File: src/rtl/vga_pixel_out.sv
`default_nettype none
// ============================================================================
// Module   : vga_pixel_out
// Purpose  : 640x480@60 scan counters, sync/blank realignment to the object
//            mux latency, and RGB332 -> 4:4:4 expansion onto the VGA DAC pins.
// Revision : 1.0  initial release
// ============================================================================
module vga_pixel_out #(
    parameter int H_ACTIVE    = 640,
    parameter int H_FP        = 16,
    parameter int H_SYNC      = 96,
    parameter int H_BP        = 48,
    parameter int V_ACTIVE    = 480,
    parameter int V_FP        = 10,
    parameter int V_SYNC      = 2,
    parameter int V_BP        = 33,
    parameter int MUX_LATENCY = 1
) (
    input  logic        clk,
    input  logic        reset,
    output logic [10:0] pixelX,
    output logic [10:0] pixelY,
    output logic        startOfFrame,
    input  logic [7:0]  RGBIn,
    output logic [3:0]  red,
    output logic [3:0]  green,
    output logic [3:0]  blue,
    output logic        hSync,
    output logic        vSync,
    output logic        blankN
);

    localparam int H_TOTAL = H_ACTIVE + H_FP + H_SYNC + H_BP;
    localparam int V_TOTAL = V_ACTIVE + V_FP + V_SYNC + V_BP;

    localparam logic [10:0] c_h_last     = 11'(H_TOTAL - 1);
    localparam logic [10:0] c_v_last     = 11'(V_TOTAL - 1);
    localparam logic [10:0] c_h_active   = 11'(H_ACTIVE);
    localparam logic [10:0] c_v_active   = 11'(V_ACTIVE);
    localparam logic [10:0] c_hs_start   = 11'(H_ACTIVE + H_FP);
    localparam logic [10:0] c_hs_end     = 11'(H_ACTIVE + H_FP + H_SYNC);
    localparam logic [10:0] c_vs_start   = 11'(V_ACTIVE + V_FP);
    localparam logic [10:0] c_vs_end     = 11'(V_ACTIVE + V_FP + V_SYNC);
    // Flag word layout {active, hs_n, vs_n}; idle value keeps syncs high.
    localparam logic [2:0]  c_flags_idle = 3'b011;

    logic [10:0] r_h_cnt;
    logic [10:0] r_v_cnt;
    logic        w_active;
    logic        w_hs_n;
    logic        w_vs_n;
    logic [2:0]  w_flags;
    logic [2:0]  w_flags_dly;
    logic [2:0]  r_pipe [MUX_LATENCY];

    always_ff @(posedge clk or posedge reset) begin
        if (reset) begin
            r_h_cnt <= '0;
            r_v_cnt <= '0;
        end else if (r_h_cnt == c_h_last) begin
            r_h_cnt <= '0;
            if (r_v_cnt == c_v_last) begin
                r_v_cnt <= '0;
            end else begin
                r_v_cnt <= r_v_cnt + 11'd1;
            end
        end else begin
            r_h_cnt <= r_h_cnt + 11'd1;
        end
    end

    assign pixelX       = r_h_cnt;
    assign pixelY       = r_v_cnt;
    assign startOfFrame = (r_h_cnt == 11'd0) && (r_v_cnt == 11'd0);

    assign w_active = (r_h_cnt < c_h_active) && (r_v_cnt < c_v_active);
    assign w_hs_n   = !((r_h_cnt >= c_hs_start) && (r_h_cnt < c_hs_end));
    assign w_vs_n   = !((r_v_cnt >= c_vs_start) && (r_v_cnt < c_vs_end));
    assign w_flags  = {w_active, w_hs_n, w_vs_n};

    // Delay the timing flags so they meet the mux pixel for the same coordinate.
    for (genvar i = 0; i < MUX_LATENCY; i++) begin : g_stage
        always_ff @(posedge clk or posedge reset) begin
            if (reset) begin
                r_pipe[i] <= c_flags_idle;
            end else if (i == 0) begin
                r_pipe[i] <= w_flags;
            end else begin
                r_pipe[i] <= r_pipe[(i == 0) ? 0 : i - 1];
            end
        end
    end

    assign w_flags_dly = r_pipe[MUX_LATENCY - 1];

    always_ff @(posedge clk or posedge reset) begin
        if (reset) begin
            red    <= 4'h0;
            green  <= 4'h0;
            blue   <= 4'h0;
            hSync  <= 1'b1;
            vSync  <= 1'b1;
            blankN <= 1'b0;
        end else begin
            blankN <= w_flags_dly[2];
            hSync  <= w_flags_dly[1];
            vSync  <= w_flags_dly[0];
            if (w_flags_dly[2]) begin
                red   <= {RGBIn[7:5], RGBIn[7]};
                green <= {RGBIn[4:2], RGBIn[4]};
                blue  <= {RGBIn[1:0], RGBIn[1:0]};
            end else begin
                red   <= 4'h0;
                green <= 4'h0;
                blue  <= 4'h0;
            end
        end
    end

endmodule
`default_nettype wire

File: config.mk
export PLATFORM = asap7
export DESIGN_NAME = vga_pixel_out
export DESIGN_NICKNAME = d
export VERILOG_FILES = /design/src/rtl/vga_pixel_out.sv
export SDC_FILE = /design/constraint.sdc
export NUM_CORES = 1
export LEC_CHECK = 0
export ABC_AREA = 1
export BUFFER_PORTS_ARGS = -buffer_cell BUFx2_ASAP7_75t_R
export CAP_MARGIN = 20
export CORE_ASPECT_RATIO = 2
export CORE_UTILIZATION = 54
export CORNER = BC
export CTS_BUF_LIST = BUFx8_ASAP7_75t_R
export CTS_CLUSTER_DIAMETER = 8
export DETAILED_ROUTE_END_ITERATION = 7
export PLACE_DENSITY = 0.8
export SYNTH_ARGS = -nofsm -noshare
export SYNTH_HDL_FRONTEND = slang
export SYNTH_SLANG_ARGS = --single-unit
File: constraint.sdc
# times in ps, capacitances in fF
create_clock -name clk -period 370 [get_ports clk]
set_clock_uncertainty 20 [all_clocks]
set_input_delay 74 -clock clk [delete_from_list [all_inputs] [get_ports clk]]
set_output_delay 74 -clock clk [all_outputs]
set_load 2 [all_outputs]
---- After elaboration in Yosys (flattened, before gate mapping) ----
Cells that the tools add are included.
operators by class
  add/subtract/negate cells ............... 2
  order comparisons ....................... 6
  equality and inequality tests ........... 2
  muxes and demuxes ....................... 5
  reduce and logical (&&, ||, !) cells .... 8
operators by type and width
  cell                                                                             count
  11-bit by 1-bit adder with 11-bit output (second input constant)                 2
  11-bit by 10-bit equality test with 1-bit output (second input constant)         2
  11-bit zero test                                                                 2
  11-bit by 10-bit less-than comparator with 1-bit output (second input constant)  2
  11-bit by 9-bit less-than comparator with 1-bit output (second input constant)   2
  11-bit two-way mux                                                               2
  4-bit two-way mux                                                                3
  11-bit by 10-bit >= comparator with 1-bit output (second input constant)         1
  11-bit by 9-bit >= comparator with 1-bit output (second input constant)          1
  1-bit logical AND                                                                4
  1-bit zero test                                                                  2
storage, ports and cells
  bits in registers ....................... 40
  word-level logic and storage cells ...... 32

---- Depth between registers and ports, before layout ----
Gate-level depths: netlist of the first run.
  word-level depth ........................ 3
  gate-level depth with buffers ........... 7
  depth with buffers taken out ............ 7

---- Worst setup path before layout of the first run ----
Ideal clock, no wire load.
  path kind ............................... register to output
  start ................................... reg r_h_cnt[5], in the netlist pixelX[5]
  end ..................................... out startOfFrame
  data arrival time ....................... 114.7 ps
  data required time ...................... 276.0 ps
  slack ................................... 161.3 ps
  stages on the path, launching flop included .. 4
  path buffers ............................ 0
  cells stage by stage .................... DFFASRHQNx1 -> INVx2 -> OR4x1 -> NOR3x1
between the ends
  cells in the longest elaborated chain, start to end .. 2
ends and longest elaborated chain
  element                   line  text
  start: declaration        47    logic [10:0] r_h_cnt;
  start signal: assignment  68    r_h_cnt <= r_h_cnt + 11'd1;
  11-bit zero test          74    assign startOfFrame = (r_h_cnt == 11'd0) && (r_v_cnt == 11'd0);
  1-bit logical AND         74
  end: declaration          23    output logic startOfFrame,
Every way passes these cells.

---- Worst setup path after layout of the first run ----
Ends and elaborated chain as after synthesis.

==> results.py, run 1 <==
metrics = {
    "layout": {
        "num_antenna_cells": 0,
        "drive_above_1_share_pct": 33.1,
        "syn_to_final_growth_pct": 27.4,
        "final_core_util_pct": 70.4,
        "final_cell_count_no_fill": 363,
        "regArea_um2": 13.6,
        "nFillCells": 300,
        "nets": 297,
        "multi_input_area_um2": 12.8,
    },
    "global_routing": {
        "grt.total_usage_pct": 7.46,
        "grt_pass1_vias": 1906,
        "grt_pass1_wl_um": 825,
        "grt_overflow_total": 0,
        "grt_max_degree": 22,
    },
    "clock_tree": {
        "postCtsSetupBuffers": 0,
        "cts-root-buf": "BUFx8",
        "cts_tree": "done",
        "clk_latency_ps": 36,
        "cts_resized": 0,
        "cts_htree_levels": 2,
        "clk_pin_slew_ps": 11,
        "cts_made_buffers": 5,
        "cts.path.max_buffers": 2,
        "clock-sinks": 36,
        "cts_hold_buffers": 0,
    },
    "logic_synthesis": {
        "synthTopCellsByCount": "INVx1 (41), DFFASRHQNx1 (36), NAND2x1 (23)",
        "syn_inst": 203,
        "synth_most_common_cell": "INVx1",
        "synth_largest_area_cell": "DFFASRHQNx1",
        "ys_warn_count": 1,
        "ys_seq_area_share_pct": 46.9,
        "synth.distinct_cells": 25,
        "ys.flop_type": "DFFASRHQNx1",
        "netlist_area_um2": 29.1,
        "async_reset_ff_share_pct": 100,
        "syn_area_per_cell_um2": 0.143,
        "synth_area_leaders": "DFFASRHQNx1 (47%), NAND2x1 (6.9%), INVx1 (6.2%)",
        "synth_top_area_share_pct": 46.9,
        "synth_seq_cells": 36,
    },
    "die": {
        "fp.dieArea_um2": 89.0,
        "row_count": 38,
        "io_pins": 48,
        "chipWidth_um": 7.19,
        "fp.dieH_um": 12.4,
        "coreArea_um2": 52.6,
        "start_util_pct": 55.2,
    },
    "timing": {
        "final.min_clock_period_ps": 264,
        "grt_setup_unrepaired": "false",
        "max-slew-margin-rel_pct": 56.6,
        "worst_pin_slew_ps": 139,
        "fin_crit_sh_pct": 71.3,
        "setup-tns-final_ps": 0,
        "finalSetupViolCount": 0,
        "maxSlewViolCount": 0,
        "fmax_ghz": 3.79,
        "finalHoldViolCount": 0,
    },
    "placement": {
        "dp_hpwl_um": 408,
        "numPortBuffers": 47,
        "dp_cells": 356,
        "gp_congestion": 0.518,
    },
    "worst_setup_path": {
        "crit_family": "flip-flops",
        "path_cells": "INVx2 -> OR4x1 -> NOR3x1 -> BUFx2",
        "start_kind": "flip-flop",
        "cp.arrival_ps": 170,
        "crit_slowest_cell": "DFFASRHQNx1",
        "worstPathRequired_ps": 276,
        "reg2reg_depth": 6,
        "cp.depth": 4,
        "slowest_delay_ps": 52,
        "end_kind": "output pin",
        "crit_type": "flip-flop to output pin",
        "crit_path_max_fanout": 7,
        "critPathBufInv": 2,
    },
    "routing": {
        "wl_per_cell_um": 1.36,
        "dr_total_vias": 1883,
        "post-route-drc-count": 0,
        "drtPass1Iterations": 2,
        "drtIter0Drc": 24,
        "viasPerCell": 5.19,
        "postRouteAntennaNets": 0,
        "routed_wl_um": 493,
    },
    "power_and_ir_drop": {
        "p_int_uw": 192,
        "power_uw": 250,
        "switchingPower_uw": 58.4,
        "powerDensity_nw_per_um2": 6760,
        "swShare_pct": 23.3,
        "vdd_drop_max_v": 0.00454,
        "power_leakage_nw": 18.4,
        "p_comb_share_pct": 6.3,
        "p_clk_share_pct": 53.1,
        "pwr-share-seq_pct": 40.6,
    },
    "run_status": {
        "run_status": "complete, no violations",
    },
    "min_path": {
        "worstHoldPathCells": 1,
        "hp-class": "flip-flop to flip-flop",
    },
    "flow_run": {
        "drv_cap": 0,
    },
}
state kept, by name, indices dropped and copies added (netlist names):
| name | cells |
|---|---|
| blue | 2 |
| blankN | 1 |
| pixelX | 11 |
| hSync | 1 |
| red | 3 |
| r_pipe | 3 |
| green | 3 |
| pixelY | 11 |
| vSync | 1 |
layout make-up:
| type | count | area share [%] |
|---|---|---|
| well taps | 76 | 5.98 |
| inverters | 45 | 5.55 |
| repair buffers | 48 | 9.48 |
| clock buffers | 7 | 3.31 |
| tie cells | 36 | 4.25 |
| multi-input cells | 115 | 34.6 |
| flip-flops and latches | 36 | 36.8 |
layer usage:
layer  GRT usage [%]  up-vias  wire length [µm]
M7                 0        -                 0
M2              13.6     1029               160
M3              15.4       75               264
M4              2.71       38                30
M6                 0        0                 0
M1                 -      741                 -
M5              4.94        0                38
metrics by stage:
| step | hold WS [ps] | area, µm² | worst slack [ps] |
|---|---|---|---|
| after floorplan | 10.8 | 30.6 | 161 |
| after global placement | 11.3 | 35.8 | 147 |
| after detailed placement | 11.8 | 35.8 | 146 |
| after CTS | 12.2 | 37.0 | 106 |
| after global routing | 13.1 | 37.0 | 101 |
| final | 11.6 | 37.0 | 106 |
final timing paths:
kind	from	endpoint	slack [ps]
max	pixelX[5]	startOfFrame	106
min	r_pipe[1]	hSync	12
max reg2reg	pixelX[9]	pixelY[5]	161
min reg2reg	r_pipe[1]	hSync	12
max in group asynchronous	reset	pixelX[0]	215
min in group asynchronous	reset	blue[1]	47
kinds of logic (layout without fill, tap and decap cells):
family | after synthesis | after routing | share of synthesized area (%)
XOR/XNOR | 9 | 9 | 4.96
AND/OR/NAND/NOR | 90 | 90 | 33.0
other | 1 | 36 | 0.150
AO/OA/AOI/OAI | 16 | 16 | 6.07
flip-flops | 36 | 36 | 46.9
buffers and inverters | 51 | 100 | 8.83
placed cells by master, fill, tap and decap left out:
cell type / n
BUFx3: 1
TIEHIx1: 36
NOR2x2: 5
NOR3x1: 3
INVx2: 2
OA21x2: 1
NAND2x1: 23
NOR2x1: 18
NAND2x2: 2
BUFx2: 47
AO21x1: 3
OAI21x1: 4
NAND3x1: 4
INVx3: 2
OR5x1: 3
DFFASRHQNx1: 36
AND2x2: 16
BUFx8: 7
NAND3x2: 2
AOI21x1: 8
NOR3x2: 1
OR4x1: 3
AND3x1: 5
INVx1: 41
AND4x1: 5
XOR2x2: 9
power groups by stage:
stage / clock (mW) / sequential (mW) / combinational [mW]
2_1_floorplan: 0 / 0.104 / 0.0107
3_3_place_gp: 0 / 0.104 / 0.0157
3_5_place_dp: 0 / 0.104 / 0.0158
4_1_cts: 0.135 / 0.102 / 0.0159
5_1_grt: 0.139 / 0.102 / 0.0168
6_report: 0.133 / 0.102 / 0.0158
No activity file was read; power rests on OpenSTA's default activity.
==> run 2: changes to the inputs <==
- clock period: 370 -> 270 ps (I/O delays scaled with it)
==> results.py, run 2 (synthesized netlist as in run 1, its figures left out) <==
metrics = {
    "routing": {
        "dr_total_vias": 1867,
        "routed_wl_um": 487,
        "wl_m4_um": 41,
        "drtIter0Drc": 39,
        "viasPerCell": 5.12,
        "routedLengthm2_um": 145,
        "drtPass1Iterations": 2,
        "wl_per_cell_um": 1.33,
        "post-route-drc-count": 0,
        "wl_m3_um": 259,
        "postRouteAntennaNets": 0,
    },
    "power_and_ir_drop": {
        "p_comb_share_pct": 6.7,
        "pwr-share-seq_pct": 42.3,
        "power_uw": 329,
        "p_clk_share_pct": 51.0,
        "switchingPower_uw": 80.2,
        "p_int_uw": 249,
        "swShare_pct": 24.4,
        "power_leakage_nw": 18.3,
        "vdd_drop_max_v": 0.00607,
        "powerDensity_nw_per_um2": 8880,
    },
    "clock_tree": {
        "cts.path.max_buffers": 2,
        "postCtsSetupBuffers": 0,
        "cts_hold_buffers": 0,
        "cts-root-buf": "BUFx8",
        "cts_tree": "done",
        "clock-sinks": 36,
        "cts_resized": 0,
        "cts_made_buffers": 5,
        "cts_htree_levels": 2,
        "clk_latency_ps": 36,
        "clk_pin_slew_ps": 11,
    },
    "die": {
        "fp.dieArea_um2": 89.0,
        "fp.dieH_um": 12.4,
        "row_count": 38,
        "chipWidth_um": 7.19,
        "start_util_pct": 55.2,
        "io_pins": 48,
        "coreArea_um2": 52.6,
    },
    "flow_run": {
        "drv_cap": 0,
    },
    "placement": {
        "pre_cts_slack_ps": 65.2,
        "dp_hpwl_um": 400,
        "numPortBuffers": 47,
        "gp_congestion": 0.515,
    },
    "layout": {
        "drive_above_1_share_pct": 32.9,
        "nets": 298,
        "final_cell_mix": "BUFx2 (47), INVx1 (43), DFFASRHQNx1 (36), TIEHIx1 (36), NAND2x1 (23)",
        "final_common_cell": "BUFx2",
        "syn_to_final_growth_pct": 27.4,
        "num_antenna_cells": 0,
    },
    "global_routing": {
        "grt_pass1_vias": 1872,
        "grt_max_degree": 15,
        "grt_pass1_wl_um": 823,
        "grt.total_usage_pct": 7.43,
        "grt_overflow_total": 0,
    },
    "worst_setup_path": {
        "path_cells": "NAND2x1 -> OR5x1 -> NOR3x1 -> BUFx2",
        "crit_type": "flip-flop to output pin",
        "slowest_delay_ps": 57,
        "cp.arrival_ps": 170,
        "worstPathRequired_ps": 196,
        "crit_path_max_fanout": 6,
        "crit_slowest_cell": "DFFASRHQNx1",
        "start_kind": "flip-flop",
        "crit_family": "simple AND/OR/NAND/NOR gates",
        "end_kind": "output pin",
        "critPathBufInv": 1,
    },
    "timing": {
        "layout_setup_ws_ps": 26.5,
        "grt_setup_unrepaired": "false",
        "finalSetupViolCount": 0,
        "final.min_clock_period_ps": 244,
        "fin_crit_sh_pct": 90.2,
        "setup-tns-final_ps": 0,
        "maxSlewViolCount": 0,
        "finalHoldViolCount": 0,
        "max-slew-margin-rel_pct": 70.2,
        "fmax_ghz": 4.11,
        "worst_pin_slew_ps": 95.4,
        "worst_hold_slack_ps": 8.86,
    },
    "min_path": {
        "hp-class": "input port to flip-flop",
    },
    "run_status": {
        "run_status": "complete, no violations",
    },
}
[run 2: final cells by class]
class | instances | area, µm²
Clock buffer | 6 | 1.05
Clock inverter | 2 | 0.0875
Fill cell | 281 | 15.6
Inverter | 45 | 2.06
Multi-Input combinational cell | 115 | 12.8
Sequential cell | 36 | 13.6
Tap cell | 76 | 2.22
Tie cell | 36 | 1.57
Timing Repair Buffer | 49 | 3.60
[run 2: stage by stage]
step | util [%] | instances | instance area (µm²)
after floorplan | - | 238 | 30.6
after global placement | 68.2 | 357 | 35.9
after detailed placement | 68.2 | 357 | 35.9
after CTS | 70.4 | 365 | 37.0
after global routing | 70.4 | 365 | 37.0
final | 70.4 | 365 | 37.0
[run 2: final timing paths]
path                           start            to  slack [ps]  cells after the start
min                         RGBIn[5]        red[1]           9                      2
min in group asynchronous      reset     pixelY[5]          17                      2
max in group asynchronous      reset     pixelX[5]         154                      3
max                        pixelX[7]  startOfFrame          26                      4
min reg2reg                r_pipe[0]         vSync          12                      1
max reg2reg                pixelX[9]     pixelY[5]          64                      6
[run 2: per-layer routing]
layer,part of all wire [%],track usage (%)
M7,0,0
M6,0,0
M5,8.2,4.99
M4,8.4,2.95
M3,53,15.0
M2,30,13.6
[run 2: power groups by stage]
stage               Clock, mW  Combinational [mW]  Sequential, mW
floorplan                   0              0.0146           0.142
CTS                     0.171              0.0222           0.139
global placement            0              0.0219           0.142
global route            0.178              0.0235           0.139
finish                  0.168              0.0220           0.139
detailed placement          0              0.0222           0.142
==> run 3: changes to the inputs <==
- CELL_PAD_IN_SITES_DETAIL_PLACEMENT: not set -> 1
- CELL_PAD_IN_SITES_GLOBAL_PLACEMENT: not set -> 2
- CORE_UTILIZATION: 54 -> 25
- PLACE_DENSITY: 0.8 -> not set
- PLACE_DENSITY_LB_ADDON: not set -> 0.1
==> results.py, run 3 (synthesized netlist as in run 1, its figures left out) <==
metrics = {
    "die": {
        "start_util_pct": 25.4,
        "chipWidth_um": 9.63,
        "coreArea_um2": 114,
        "fp.dieH_um": 17.3,
        "fp.dieArea_um2": 166,
        "row_count": 56,
        "io_pins": 48,
    },
    "layout": {
        "nets": 298,
        "final_cell_mix": "BUFx2 (47), INVx1 (41), DFFASRHQNx1 (36), TIEHIx1 (36), NAND2x1 (23)",
        "multi_input_area_um2": 12.8,
        "regArea_um2": 13.6,
        "final_common_cell": "BUFx2",
        "syn_to_final_growth_pct": 31.1,
        "final_cell_count_no_fill": 401,
        "num_antenna_cells": 0,
        "nFillCells": 691,
        "drive_above_1_share_pct": 33.6,
    },
    "power_and_ir_drop": {
        "power_leakage_nw": 18.4,
        "powerDensity_nw_per_um2": 8820,
        "vdd_drop_max_v": 0.00226,
    },
    "timing": {
        "final.min_clock_period_ps": 245,
        "fin_crit_sh_pct": 90.7,
        "max-slew-margin-rel_pct": 70.2,
        "finalHoldViolCount": 0,
        "grt_setup_unrepaired": "false",
        "fmax_ghz": 4.09,
        "maxSlewViolCount": 0,
        "setup-tns-final_ps": 0,
        "worst_pin_slew_ps": 95.5,
        "finalSetupViolCount": 0,
    },
    "clock_tree": {
        "clock-sinks": 36,
        "clk_latency_ps": 36,
        "cts_htree_levels": 2,
        "cts.path.max_buffers": 2,
        "cts_tree": "done",
        "cts_made_buffers": 5,
        "cts-root-buf": "BUFx8",
        "cts_hold_buffers": 0,
        "clk_pin_slew_ps": 12,
        "postCtsSetupBuffers": 0,
        "cts_resized": 0,
    },
    "worst_setup_path": {
        "crit_path_max_fanout": 5,
        "worstPathRequired_ps": 196,
        "crit_type": "flip-flop to output pin",
        "start_kind": "flip-flop",
        "crit_family": "flip-flops",
        "cp.arrival_ps": 171,
        "end_kind": "output pin",
        "path_cells": "NAND2x1 -> OR5x1 -> NOR3x1 -> BUFx2",
        "critPathBufInv": 1,
        "crit_slowest_cell": "DFFASRHQNx1",
        "slowest_delay_ps": 59,
    },
    "routing": {
        "dr_total_vias": 1908,
        "postRouteAntennaNets": 0,
        "routed_wl_um": 605,
        "viasPerCell": 4.76,
        "drtIter0Drc": 30,
        "drtPass1Iterations": 2,
        "wl_per_cell_um": 1.51,
        "post-route-drc-count": 0,
    },
    "flow_run": {
        "drv_cap": 0,
    },
    "global_routing": {
        "grt.total_usage_pct": 4.85,
        "grt_max_degree": 16,
        "grt_pass1_vias": 1967,
        "grt_pass1_wl_um": 981,
        "grt_overflow_total": 0,
    },
    "min_path": {
        "hp-class": "input port to flip-flop",
    },
    "placement": {
        "gp_congestion": 0.514,
        "numPortBuffers": 47,
        "dp_cells": 393,
        "dp_hpwl_um": 498,
    },
    "run_status": {
        "run_status": "complete, no violations",
    },
}
==> run 3: metal layers <==
layer	vias up	track usage (%)	wire length (µm)
M4	39	1.35	29
M2	1054	9.46	214
M3	72	10.3	328
M6	0	0	0
M5	0	2.45	33
M1	743	-	-
M7	-	0	0
==> run 3: final timing paths <==
kind	from	to	slack, ps	cells past startpoint
max	pixelY[1]	startOfFrame	25	4
min	RGBIn[0]	blue[2]	8	2
max reg2reg	pixelX[9]	pixelY[5]	64	6
min reg2reg	r_pipe[1]	hSync	11	1
max in group asynchronous	reset	green[0]	155	3
min in group asynchronous	reset	pixelY[1]	18	2
==> run 3: worst register-to-register path: cells and delay by family, from the launching register on <==
kind	cells	stage delay (ps)
compound gates	1	11
simple gates	4	91
flops	1	63
buf+inv	1	9
==> run 3: final cells by class <==
type                       count  share of cell area (%)
timing repair buffer          49                    9.45
tap                          112                    8.57
inverter                      45                    5.39
sequential                    36                    35.8
clock inverter                 2                   0.306
clock buffer                   6                    2.75
tie                           36                    4.13
multi-input combinational    115                    33.6
==> run 3: report_power, final <==
group | total [mW] | switching [mW] | internal (mW) | leakage [nW]
Sequential | 0.139 | 0.000661 | 0.138 | 4.03
Clock | 0.175 | 0.0724 | 0.103 | 0.978
Combinational | 0.0223 | 0.0140 | 0.00826 | 13.3
==> run 3: per-stage QoR <==
stage | hold WS (ps) | util, % | instance area (µm²) | worst slack [ps] | power, mW
floorplan | 10.8 | - | 30.6 | 81.2 | 0.157
finish | 7.72 | 33.4 | 38.1 | 25.2 | 0.336
global route | 6.41 | 33.4 | 38.1 | 19.0 | 0.348
global placement | 11.0 | 32.3 | 37.0 | 64.4 | 0.165
CTS | 7.34 | 33.4 | 38.1 | 22.5 | 0.341
detailed placement | 11.3 | 32.3 | 37.0 | 63.5 | 0.165
